**config.mk**
```make
export PLATFORM = ihp-sg13g2
export DESIGN_NAME = conwaylife_run_ctrl
export DESIGN_NICKNAME = d
export VERILOG_FILES = /design/src/rtl/conwaylife_run_ctrl.sv
export SDC_FILE = /design/constraint.sdc
export NUM_CORES = 1
export LEC_CHECK = 0
export BUFFER_PORTS_ARGS = -buffer_cell sg13g2_buf_2
export CAP_MARGIN = 30
export CORE_ASPECT_RATIO = 0.5
export CORE_MARGIN = 35
export CORE_UTILIZATION = 46
export CTS_CLUSTER_DIAMETER = 80
export DETAILED_ROUTE_END_ITERATION = 16
export PLACE_DENSITY = 0.78
export SLEW_MARGIN = 0
export SYNTH_ARGS = -nofsm -noshare
export SYNTH_HDL_FRONTEND = slang
export SYNTH_SLANG_ARGS = --single-unit
```
**constraint.sdc**
```tcl
create_clock -name clk -period 1.36 [get_ports clk]
set_input_delay 0.136 -clock clk [delete_from_list [all_inputs] [get_ports clk]]
set_output_delay 0.136 -clock clk [all_outputs]
set_load 0.02 [all_outputs]
```
**src/rtl/conwaylife_run_ctrl.sv**
```systemverilog
// conwaylife_run_ctrl
//
// Run controller for a 16x16 toroidal Game of Life engine. It loads a seed
// board into the engine, lets it advance one generation per cycle up to a
// programmable limit, and stops early when the board dies out or (optionally)
// settles into a still life or a period-2 oscillator.
//
// Build option:
//   CONWAYLIFE_OSC_DETECT_EN - when defined, keeps the last two boards and
//                              adds the still-life (status 2) and period-2
//                              (status 3) checks. When undefined, only
//                              extinction and the limit end a run.
//
// Ports:
//   clk, reset      rising-edge clock, synchronous active-high reset
//   start           one-cycle run request, honoured only in IDLE
//   seed            initial board, captured with an accepted start
//   gen_limit       maximum generation count, captured with an accepted start
//   pause           level; freezes the board while running
//   life_load       to engine load (1 = engine takes life_data)
//   life_data       to engine data
//   life_q          from engine q (current board)
//   busy            controller is not idle
//   done            one-cycle pulse when a run ends
//   status          0 limit, 1 extinct, 2 still life, 3 period 2
//   gen_count       generations elapsed since the seed was loaded

module conwaylife_run_ctrl #(
    parameter int GEN_W = 16
) (
    input  logic             clk,
    input  logic             reset,
    input  logic             start,
    input  logic [255:0]     seed,
    input  logic [GEN_W-1:0] gen_limit,
    input  logic             pause,
    output logic             life_load,
    output logic [255:0]     life_data,
    input  logic [255:0]     life_q,
    output logic             busy,
    output logic             done,
    output logic [1:0]       status,
    output logic [GEN_W-1:0] gen_count
);

    typedef enum logic [1:0] {
        ST_IDLE = 2'd0,
        ST_LOAD = 2'd1,
        ST_RUN  = 2'd2,
        ST_DONE = 2'd3
    } state_t;

    state_t           state_q, state_d;
    logic [255:0]     seed_q, seed_d;
    logic [GEN_W-1:0] limit_q, limit_d;
    logic [GEN_W-1:0] gen_count_q, gen_count_d;
    logic [1:0]       status_q, status_d;
    logic             done_q, done_d;
`ifdef CONWAYLIFE_OSC_DETECT_EN
    logic [255:0]     prev1_q, prev1_d;
    logic [255:0]     prev2_q, prev2_d;
`endif

    logic       term;
    logic [1:0] term_status;
    logic       run_active;

    // Termination test on the board currently shown by the engine.
    // Priority order matters: an empty board that also matches history is
    // reported as extinct, and any pattern match wins over the limit.
    always_comb begin
        term        = 1'b0;
        term_status = 2'd0;
        if (life_q == '0) begin
            term        = 1'b1;
            term_status = 2'd1;
        end
`ifdef CONWAYLIFE_OSC_DETECT_EN
        else if ((gen_count_q != '0) && (life_q == prev1_q)) begin
            term        = 1'b1;
            term_status = 2'd2;
        end
        else if ((gen_count_q > GEN_W'(1)) && (life_q == prev2_q)) begin
            term        = 1'b1;
            term_status = 2'd3;
        end
`endif
        else if (gen_count_q == limit_q) begin
            term        = 1'b1;
            term_status = 2'd0;
        end
    end

    assign run_active = (state_q == ST_RUN) && !pause;

    // Engine drive. Whenever the engine must not advance, it is handed its
    // own output so the board stays put across the edge.
    always_comb begin
        life_load = 1'b1;
        life_data = life_q;
        if (state_q == ST_LOAD) begin
            life_data = seed_q;
        end else if (run_active && !term) begin
            life_load = 1'b0;
            life_data = '0;
        end
    end

    always_comb begin
        state_d     = state_q;
        seed_d      = seed_q;
        limit_d     = limit_q;
        gen_count_d = gen_count_q;
        status_d    = status_q;
        done_d      = 1'b0;
`ifdef CONWAYLIFE_OSC_DETECT_EN
        prev1_d     = prev1_q;
        prev2_d     = prev2_q;
`endif
        case (state_q)
            ST_IDLE: begin
                if (start) begin
                    state_d     = ST_LOAD;
                    seed_d      = seed;
                    limit_d     = gen_limit;
                    gen_count_d = '0;
                    status_d    = 2'd0;
                end
            end
            ST_LOAD: state_d = ST_RUN;
            ST_RUN: begin
                if (!pause) begin
                    if (term) begin
                        state_d  = ST_DONE;
                        status_d = term_status;
                        done_d   = 1'b1;
                    end else begin
                        // Cannot pass the limit: equality terminates first.
                        gen_count_d = gen_count_q + GEN_W'(1);
`ifdef CONWAYLIFE_OSC_DETECT_EN
                        prev2_d     = prev1_q;
                        prev1_d     = life_q;
`endif
                    end
                end
            end
            ST_DONE: state_d = ST_IDLE;
            default: state_d = ST_IDLE;
        endcase
    end

    always_ff @(posedge clk) begin
        if (reset) begin
            state_q     <= ST_IDLE;
            seed_q      <= '0;
            limit_q     <= '0;
            gen_count_q <= '0;
            status_q    <= 2'd0;
            done_q      <= 1'b0;
`ifdef CONWAYLIFE_OSC_DETECT_EN
            prev1_q     <= '0;
            prev2_q     <= '0;
`endif
        end else begin
            state_q     <= state_d;
            seed_q      <= seed_d;
            limit_q     <= limit_d;
            gen_count_q <= gen_count_d;
            status_q    <= status_d;
            done_q      <= done_d;
`ifdef CONWAYLIFE_OSC_DETECT_EN
            prev1_q     <= prev1_d;
            prev2_q     <= prev2_d;
`endif
        end
    end

    assign busy      = (state_q != ST_IDLE);
    assign done      = done_q;
    assign status    = status_q;
    assign gen_count = gen_count_q;

endmodule
```
Yosys cells after proc, flatten, opt, wreduce, memory -nomap -nowiden:

Index checks and enable logic that the tools add are counted.

* add/sub/neg operators: 1
* multiply operators: 0
* divide/modulo/power cells: 0
* magnitude comparators: 0
* eq/ne operators: 8
* shifts and indexed selects: 0
* mux-type cells: 20
* bitwise operators: 1
* reductions and logical operators: 13

Operators by type and width (number)
* $mux 256: 2
* $logic_not 256->1: 1
* $mux 16: 3
* $pmux 16 s2: 1
* $add 16x1->16 const B: 1
* $eq 16x16->1: 1
* $mux 2: 6
* $ne 2x2->1 const B: 4
* $pmux 2 s4: 1
* $reduce_and 4->1: 2
* $mux 1: 6
* $eq 2x2->1 const B: 2
* $pmux 2 s2: 1
* $reduce_bool 2->1: 2
* $reduce_and 3->1: 1
* $reduce_or 3->1: 1
* $eq 2x1->1 const B: 1
* $logic_and 1x1->1: 2
* $logic_not 1->1: 2
* $logic_not 2->1: 1
* $reduce_and 2->1: 1
* $not 1->1: 1

* register bits after elaboration: 293
* latch bits: 0
* memory bits (writable): 0
* bits in read-only memories: 0
* bits of input ports: 532
* output and inout bits: 277
* logic and storage cells: 49
* memories kept: 0

Longest topological paths before layout:

Gate-level depths: netlist of the first run.

* depth after elaboration: 7
* gate-level depth with buffers: 10
* gate-level depth less buffers: 6

Least setup slack after synthesis of the first run:

OpenSTA, ideal clock, no wires.

* path type: input port to output port
* start: in life_q[121]
* end: out life_data[100]
* arrival time: 1.277 ns
* slack: -0.053 ns
* stages: 10
* buffers on the path: 4
* path through: nor4_2 -> nand4_1 -> nor4_2 -> and4_1 -> buf_8 -> nor3_2 -> buf_8 -> buf_16 -> buf_16 -> a21oi_2

* longest elaborated chain between the ends: 6

RTL lines
* from (decl): line 39 `input logic [255:0] life_q,`
* $logic_not 256->1: line 74 `if (life_q == '0) begin`
* $mux 1: line 74
* $logic_not 1->1: line 103 `end else if (run_active && !term) begin`
* $logic_and 1x1->1: line 103
* $mux 256: line 103
* $mux 256: line 101 `if (state_q == ST_LOAD) begin`
* to (decl): line 38 `output logic [255:0] life_data,`

No other way between the ends.

Worst setup path in the final report of the first run:

* start: in life_q[151]
* end: out life_data[188]

The elaborated chain is that of the path after synthesis.

==> results of run 1 <==
[registers in the layout (all words and copies together) (netlist names)]
name,count
seed_q,256
gen_count,16
limit_q,16
state_q,2
done,1
status,1
[layer usage]
| metal | vias up | track usage (%) | share of wire [%] |
|---|---|---|---|
| Metal5 | - | 0 | 0.28 |
| Metal4 | 50 | 3.83 | 14 |
| Metal3 | 2078 | 19.6 | 34 |
| Metal2 | 11800 | 42.0 | 52 |
| Metal1 | 11000 | - | - |
[area by class of cell]
cell class | count | share of cell area, %
tie | 293 | 3.81
timing repair buffer | 1594 | 36.3
sequential | 292 | 25.6
clock buffer | 50 | 4.03
clock inverter | 1 | 0.00975
multi-input combinational | 1799 | 30.1
inverter | 8 | 0.0813
[cell usage in the layout, fill, tap and decap left out, drive strengths merged]
cell / Yosys / layout
o21ai: 6 / 6
nor2: 20 / 20
tiehi: 1 / 292
nand4: 26 / 26
nor4: 72 / 72
nand2: 1066 / 1066
nand3: 6 / 6
a22oi: 3 / 3
nor3: 6 / 6
or4: 1 / 1
mux2: 9 / 9
inv: 8 / 9
nor2b: 4 / 4
nand2b: 6 / 6
and3: 4 / 4
a21o: 2 / 2
and2: 13 / 13
or2: 2 / 2
tielo: 1 / 1
a21oi: 534 / 534
dfrbpq: 292 / 292
and4: 3 / 3
xnor2: 16 / 16
dlygate4sd3: 0 / 135
buf: 203 / 1509
[power groups by stage]
stage               Combinational (mW)  Sequential [mW]  Clock, mW
finish                            6.40             12.5       8.12
global route                      6.73             12.6       8.45
CTS                               5.90             12.5       8.05
detailed placement                4.57             12.6          0
global placement                  4.49             12.6          0
floorplan                         2.33             12.5          0
[through the flow]
| stage | setup slack (ns) | cell area [um2] | util [%] | hold slack, ns | setup TNS, ns |
|---|---|---|---|---|---|
| finish | -0.827 | 55800 | 78.9 | 0.0442 | -205.31 |
| global route | -0.878 | 55800 | 78.9 | -0.00566 | -216.93 |
| CTS | -0.672 | 54800 | 77.5 | 0.00000244 | -165.02 |
| detailed placement | -0.768 | 46500 | 65.7 | 0.287 | -197.10 |
| global placement | -0.791 | 46500 | 65.6 | 0.284 | -206.67 |
| floorplan | -0.0510 | 35900 | - | 0.242 | -11.07 |
[cell usage after synthesis, drive strengths merged]
library cell | count | area share (%)
mux2 | 9 | 0.49
a22oi | 3 | 0.097
tielo | 1 | 0.022
nand4 | 26 | 0.84
inv | 8 | 0.13
and4 | 3 | 0.13
nor4 | 72 | 4.0
buf | 203 | 7.9
dfrbpq | 292 | 43
nand2b | 6 | 0.16
a21o | 2 | 0.076
tiehi | 1 | 0.022
a21oi | 534 | 18
nor2 | 20 | 0.45
nor2b | 4 | 0.11
nand2 | 1066 | 23
o21ai | 6 | 0.16
and2 | 13 | 0.35
nand3 | 6 | 0.16
or2 | 2 | 0.054
xnor2 | 16 | 0.69
or4 | 1 | 0.043
and3 | 4 | 0.15
nor3 | 6 | 0.18
[worst min-delay path by stage]
stage	startpoint	to	cells after the start
after floorplan	gen_limit[0]	limit_q[0]$_SDFFE_PP0P_	2
after global placement	seed_q[197]$_SDFFE_PP0P_	seed_q[197]$_SDFFE_PP0P_	2
after detailed placement	seed_q[197]$_SDFFE_PP0P_	seed_q[197]$_SDFFE_PP0P_	2
after CTS	seed[142]	seed_q[142]$_SDFFE_PP0P_	3
after global routing	seed[168]	seed_q[168]$_SDFFE_PP0P_	3
final	seed[88]	seed_q[88]$_SDFFE_PP0P_	3
[cell families after synthesis]
| logic type | after synthesis | share of synthesized area, % |
|---|---|---|
| xor+xnor | 16 | 0.691 |
| other cells | 2 | 0.0432 |
| mux | 9 | 0.486 |
| compound gates | 545 | 18.5 |
| simple gates | 1229 | 29.7 |
| buf+inv | 211 | 8.08 |
| flops | 292 | 42.5 |
[critical path: stages]
cell and delay (ns):
buf_2 0.08, nor4_2 0.21, nand4_1 0.22, buf_4 0.13, nor4_2 0.31, buf_2 0.16, and4_1 0.19, nor3_2 0.09
buf_8 0.13, buf_16 0.10, buf_16 0.08, a21oi_2 0.10, buf_8 0.11
[timing repair]
action / CTS / global route
setup buffers: 6 / 8
hold buffers: 126 / 9
endpoints found under the hold margin: 126 / 9
setup endpoints to repair: 276 / 416
pin swaps: 13 / 12
gates resized for setup: 307 / 78
==> results.md, run 1 <==
- H-tree levels: 3
- Power density cells: 485 nW/um2
- Peak Freq: 0.457 GHz
- Fin cells: 4,037
- Final Net Count: 4,566
- Die Y: 261 um
- R2r startpoint: gen_count[1]$_SDFFE_PP0P_
- Setup violations, final: 276
- Placed Cells: 3,839
- Post-DR wirelength/cell: 38.3 um
- Leakage: 1560 nW
- Drt drc: 0
- Crit path time final: 2.19 ns
- Post-DRT Antenna Nets: 0
- Root Buffer: buf_16
- First drt pass iteration count: 7
- Largest net degree at the start of global routing: 9
- Clk_skew: 0.00862 ns
- CP startpoint: life_q[151]
- Worst Setup Start Kind: input pin
- Violated checks: negative setup slack
- Layout area overhead: 66.0%
- Flop pwr share: 46.3%
- Tap Cells: 0
- CTS clk-pin slew, worst paths: 0.03 ns
- CORE AREA: 70,800 um2
- WP data required: 1.22 ns
- Syn. warnings: 1
- CP arrival: 2.05 ns
- DIE AREA: 118,000 um2
- Iteration-0 DRC Markers: 3,110
- Reg2reg end: gen_count[15]$_SDFFE_PP0P_
- Cell-internal power: 20.8 mW
- Final period util: 161%
- Yosys cell types: 33
- Later-pin clock latency in the skew report: 0.27 ns
- Overflow after GRT: 0
- Comb power frac: 23.7%
- Pins Over Slew Limit: 0
- IO Count: 809
- FILL cells: 2,644
- Flip-flop and latch count after synthesis: 292
- Cell Area, Synth: 33,600 um2
- Slew margin rel.: 86.7%
- Crit Path Class: in2out
- Metal2 Wirelength: 80.6 mm
- Placed wire-length estimate: 119 mm
- Metal4 routed WL: 21.7 mm
- Critical Path End: life_data[188]
- FF/Latch Area: 14,300 um2
- Metal3 WL: 52.0 mm
- MaxCap Viol Count: 0
- Antenna cells: 0
- I/O Buffers: 807
- Final WS setup: -0.827 ns
- Reg2reg path depth: 8
- Final Hold Vio Count: 0
- First-pass GRT wire length: 205 mm
- CTS tree: built
- Share of cells above drive strength 1: 34.4%
- Via count: 25,000
- Initial antenna violation count: 1
- Number of CTS-inserted buffers: 46
- Flop2flop setup slack: -0.24 ns
- Multi-input logic area: 16,800 um2
- GRT Resource Usage Total: 15.7%
- Vias in the first global route: 23,100
- CP endpoint kind: output pin
- Rows: 49
- Cells after synthesis: 2,304
- CP max FO: 6
- HP Class: in2reg
- Max-fanout violation count: 0
- Final Power: 27.1 mW
- Worst IR Drop VDD: 0.0134 V
- DIE WIDTH: 452 um
- Synth Area per Inst: 14.6 um2
- CTS Buffer Depth: 3
- Clock power frac: 30.0%
- CTS Sinks: 292
- Placer Congestion: 0.606
- Detailed Route WL: 155 mm
- P_sw: 6.22 mW
- Initial Util: 47.5%
- Sequential area share after synthesis: 42.5%
- Vias per cell: 6.19
- Worst-margin pin slew: 0.333 ns
- Status: complete, but fails checks
- Unrepaired setup endpoints after global routing: true
- Switch share: 23.0%
No activity file was read; power rests on OpenSTA's default activity.
==> run 2, diff against run 1 <==
--- a/config.mk
+++ b/config.mk
@@ -12,7 +12,7 @@
 export CORE_UTILIZATION = 46
 export CTS_CLUSTER_DIAMETER = 80
 export DETAILED_ROUTE_END_ITERATION = 16
-export PLACE_DENSITY = 0.78
+export PLACE_DENSITY = 0.83
 export SLEW_MARGIN = 0
 export SYNTH_ARGS = -nofsm -noshare
 export SYNTH_HDL_FRONTEND = slang
==> results.md, run 2 (synthesized netlist as in run 1, its figures left out) <==
- Most common cell after layout, fill and taps aside: nand2_1
- DIE WIDTH: 452 um
- CP arrival: 1.97 ns
- Family with the most delay on the worst path: simple AND/OR/NAND/NOR gates
- Flop2flop setup slack: -0.17 ns
- Slew margin rel.: 87.1%
- WP data required: 1.22 ns
- HP Class: in2reg
- Switch share: 23.7%
- Most frequent CP cell: buf_8
- Later-pin clock latency in the skew report: 0.27 ns
- Peak Freq: 0.475 GHz
- H-tree levels: 3
- Max-fanout violation count: 0
- Setup violations, final: 276
- Worst path slowest cell: nand4_1
- Die Y: 261 um
- Post-DRT Antenna Nets: 0
- Rows: 49
- Overflow after GRT: 0
- CORE AREA: 70,800 um2
- Drt drc: 0
- Buffers & Inverters on Critical Path: 7
- Antenna cells: 0
- Final WS setup: -0.747 ns
- Pins Over Slew Limit: 0
- Vias in the first global route: 23,700
- IO Count: 809
- Share of cells above drive strength 1: 35.0%
- Largest register FFs: 256
- Placer Congestion: 0.629
- Setup TNS: -181.31 ns
- Iteration-0 DRC Markers: 3,390
- CP endpoint kind: output pin
- Final Power: 27.3 mW
- Final Hold Vio Count: 0
- MaxCap Viol Count: 0
- DIE AREA: 118,000 um2
- Worst IR Drop VDD: 0.0167 V
- Power density cells: 490 nW/um2
- CP Cell Sequence: buf_8 -> nor4_2 -> nand4_1 -> buf_4 -> nor4_2 -> buf_2 -> and4_1 -> nor3_2 -> buf_8 -> buf_8 -> buf_2 -> a21oi_2 -> buf_8
- P_sw: 6.45 mW
- Crit Path Class: in2out
- Cell-internal power: 20.8 mW
- GRT Resource Usage Total: 16.4%
- Flop pwr share: 45.9%
- CTS tree: built
- Biggest register: seed_q
- Comb power frac: 24.2%
- Root Buffer: buf_16
- Placed wire-length estimate: 119 mm
- Clock power frac: 29.8%
- FF/Latch Area: 14,300 um2
- CTS Sinks: 292
- Unrepaired setup endpoints after global routing: true
- CTS Buffer Depth: 3
- Via count: 26,100
- Clk_skew: 0.0101 ns
- Status: complete, but fails checks
- Crit path time final: 2.11 ns
- Most frequent cells in the layout: nand2_1, buf_2, buf_1
- CP max FO: 8
- CTS clk-pin slew, worst paths: 0.03 ns
- Vias per cell: 6.51
- Final Net Count: 4,536
- Worst-margin pin slew: 0.324 ns
- Detailed Route WL: 165 mm
- Violated checks: negative setup slack
- First drt pass iteration count: 5
- Layout area overhead: 65.6%
- Worst path max stage delay: 0.34 ns
- Largest net degree at the start of global routing: 9
- Post-DR wirelength/cell: 41.2 um
- I/O Buffers: 807
- Worst Setup Start Kind: input pin
- FILL cells: 2,546
- Leakage: 1590 nW
- Final period util: 155%
- First-pass GRT wire length: 213 mm
- Number of CTS-inserted buffers: 46
- Initial Util: 47.5%
- Initial antenna violation count: 0
- Multi-input logic area: 16,800 um2
- Tap Cells: 0
==> run 2: changes by cell type in the layout (fill, tap and decap cells not counted), sizes merged <==
cell         before   now
buf            1509  1519
dlygate4sd3     135    94
inv               9    10
==> run 2: power by group through the flow <==
stage | combinational, mW | clock, mW | sequential [mW]
6_report | 6.61 | 8.13 | 12.5
5_1_grt | 6.89 | 8.40 | 12.6
4_1_cts | 5.97 | 8.02 | 12.5
3_5_place_dp | 4.64 | 0 | 12.6
3_3_place_gp | 4.54 | 0 | 12.6
2_1_floorplan | 2.33 | 0 | 12.5
==> run 2: worst register-to-register path: cells and delay by family (launching register included) <==
family	cells	stage delay [ns]
simple gates	4	0.72
buf+inv	2	0.27
flops	1	0.20
compound gates	2	0.19
==> run 2: final cells by class <==
class	count	area share, %
Clock inverter	2	0.0261
Inverter	8	0.0815
Multi-Input combinational cell	1799	30.2
Tie cell	293	3.82
Timing Repair Buffer	1564	36.2
Clock buffer	49	3.99
Sequential cell	292	25.7
==> run 2: metrics by stage <==
| step | cells | setup WS, ns | instance area (um2) | hold WS [ns] | utilization, % |
|---|---|---|---|---|---|
| floorplan | 2595 | -0.0510 | 35900 | 0.242 | - |
| global placement | 3849 | -0.726 | 46600 | 0.284 | 65.8 |
| detailed placement | 3852 | -0.776 | 46600 | 0.286 | 65.9 |
| CTS | 4003 | -0.641 | 54300 | 0.000205 | 76.8 |
| global route | 4007 | -0.853 | 55700 | 0.00511 | 78.7 |
| finish | 4007 | -0.747 | 55700 | 0.0429 | 78.7 |
==> run 2: repair_timing <==
item	4_1_cts	5_1_grt
pin swaps	26	15
resized for setup	335	119
endpoints found under the setup margin	279	387
endpoints found under the hold margin	91	3
setup buffers	10	4
hold buffers	91	3
==> run 2: path summary, 6_finish.rpt <==
check,from,endpoint,cells past startpoint
worst min register to register,seed_q[43]$_SDFFE_PP0P_,seed_q[43]$_SDFFE_PP0P_,2
worst min-delay path,seed[239],seed_q[239]$_SDFFE_PP0P_,3
worst max-delay path,life_q[121],life_data[193],13
worst max register to register,gen_count[0]$_SDFFE_PP0P_,gen_count[15]$_SDFFE_PP0P_,8
==> run 2: routing by layer <==
metal	vias up	wire length, um	share of wire [%]	track usage [%]
Metal5	-	1020	0.62	0.155
Metal4	108	28200	17	4.80
Metal3	2727	55200	33	20.3
Metal2	12300	80800	49	42.9
Metal1	11000	-	-	-
==> run 3, diff against run 2 <==
--- a/config.mk
+++ b/config.mk
@@ -13,7 +13,7 @@
 export CTS_CLUSTER_DIAMETER = 80
 export DETAILED_ROUTE_END_ITERATION = 16
 export PLACE_DENSITY = 0.83
-export SLEW_MARGIN = 0
+export SLEW_MARGIN = 5
 export SYNTH_ARGS = -nofsm -noshare
 export SYNTH_HDL_FRONTEND = slang
 export SYNTH_SLANG_ARGS = --single-unit
==> constraint.sdc (replaced) <==
create_clock -name clk -period 1.36 [get_ports clk]
set_input_delay 0.068 -clock clk [delete_from_list [all_inputs] [get_ports clk]]
set_output_delay 0.068 -clock clk [all_outputs]
set_load 0.02 [all_outputs]
==> results.md, run 3 (synthesized netlist as in run 1, its figures left out) <==
- Most common cell after layout, fill and taps aside: nand2_1
- Vias per cell: 6.60
- I/O Buffers: 807
- Final Power: 27.9 mW
- Later-pin clock latency in the skew report: 0.27 ns
- Tap Cells: 0
- Largest net degree at the start of global routing: 9
- Most frequent cells in the layout: nand2_1, buf_2, buf_1
- Clk_skew: 0.0113 ns
- Vias in the first global route: 23,900
- CTS Sinks: 292
- H-tree levels: 3
- Placer Congestion: 0.593
- CORE AREA: 70,800 um2
- Placed wire-length estimate: 113 mm
- Setup TNS: -145.46 ns
- HP Class: in2reg
- Overflow after GRT: 0
- Worst-margin pin slew: 0.324 ns
- Crit path time final: 1.97 ns
- Antenna cells: 0
- Biggest register: seed_q
- Share of cells above drive strength 1: 32.9%
- Root Buffer: buf_16
- Iteration-0 DRC Markers: 3,417
- Layout area overhead: 73.0%
- Drt drc: 0
- DIE WIDTH: 452 um
- Slew margin rel.: 87.1%
- Hold_ws: 0.0524 ns
- CTS Buffer Depth: 3
- Status: complete, but fails checks
- Unrepaired setup endpoints after global routing: true
- Worst Setup Start Kind: input pin
- Max-fanout violation count: 0
- Leakage: 1500 nW
- CTS tree: built
- Placed Cells: 3,828
- MaxCap Viol Count: 0
- Initial antenna violation count: 0
- Post-DR wirelength/cell: 41.3 um
- First-pass GRT wire length: 219 mm
- GRT Resource Usage Total: 16.7%
- Final WS setup: -0.610 ns
- CP max FO: 7
- Rows: 49
- IO Count: 809
- Final period util: 145%
- First drt pass iteration count: 7
- Final Net Count: 4,716
- Detailed Route WL: 173 mm
- CTS clk-pin slew, worst paths: 0.02 ns
- Violated checks: negative setup slack
- Largest register FFs: 256
- Power density cells: 480 nW/um2
- Peak Freq: 0.508 GHz
- FF/Latch Area: 14,300 um2
- Number of CTS-inserted buffers: 47
- Initial Util: 47.5%
- Dpl ws: -0.854 ns
- CP endpoint kind: output pin
- Pins Over Slew Limit: 0
- Setup violations, final: 281
- Die Y: 261 um
- Final Hold Vio Count: 0
- CP arrival: 1.90 ns
- DIE AREA: 118,000 um2
- WP data required: 1.29 ns
- Crit Path Class: in2out
- Via count: 27,600
- FILL cells: 2,316
- Fin cells: 4,188
- Worst IR Drop VDD: 0.0214 V
- Post-DRT Antenna Nets: 0
- Multi-input logic area: 16,800 um2
[run 3: cell count changes in the layout (fill, tap and decap cells not counted), sizes merged]
cell,change
inv,-1
buf,+7
dlygate4sd3,+175
[run 3: timing repair]
action	CTS	global route
pin swaps	5	21
endpoints found under the setup margin	284	463
setup buffers	8	31
gates resized for setup	237	175
gates cloned	0	0
hold buffers	269	0
endpoints found under the hold margin	269	0
[run 3: final cells by class]
cell class | count | area share, %
Timing Repair Buffer | 1743 | 38.9
Sequential cell | 292 | 24.6
Clock buffer | 52 | 3.98
Tie cell | 293 | 3.66
Multi-Input combinational cell | 1799 | 28.8
Clock inverter | 1 | 0.00936
Inverter | 8 | 0.0780
[run 3: worst paths after layout]
kind,startpoint,endpoint,slack (ns),depth (start not counted)
min reg2reg,seed_q[176]$_SDFFE_PP0P_,seed_q[176]$_SDFFE_PP0P_,0.30,2
max reg2reg,gen_count[13]$_SDFFE_PP0P_,gen_count[9]$_SDFFE_PP0P_,-0.29,10
max,life_q[64],life_data[117],-0.61,13
min,seed[92],seed_q[92]$_SDFFE_PP0P_,0.05,3
[run 3: worst max-delay path, cell delays in order]
cell and delay [ns]:
buf_2 0.07, nor4_2 0.19, buf_2 0.14, nand4_1 0.25
nor4_2 0.22, buf_8 0.14, and4_1 0.19, nor3_2 0.08
buf_8 0.12, buf_8 0.11, buf_8 0.09, a21oi_2 0.11
buf_8 0.11
[run 3: metrics by stage]
step / area (um2) / utilization (%)
after global placement: 46300 / 65.4
after detailed placement: 46300 / 65.4
after floorplan: 35700 / -
after CTS: 56200 / 79.4
after global routing: 58200 / 82.2
final: 58200 / 82.2
[run 3: routing by layer]
layer	GRT usage [%]	wire length, um	vias to the layer above
Metal4	5.26	33200	51
Metal5	0	161	-
Metal3	18.4	52900	3085
Metal2	46.5	86800	13200
Metal1	-	-	11300
[run 3: power by group]
| part | internal, mW | total, mW | switching (mW) |
|---|---|---|---|
| Combinational | 3.44 | 6.88 | 3.44 |
| Clock | 5.46 | 8.49 | 3.03 |
| Sequential | 12.3 | 12.5 | 0.238 |
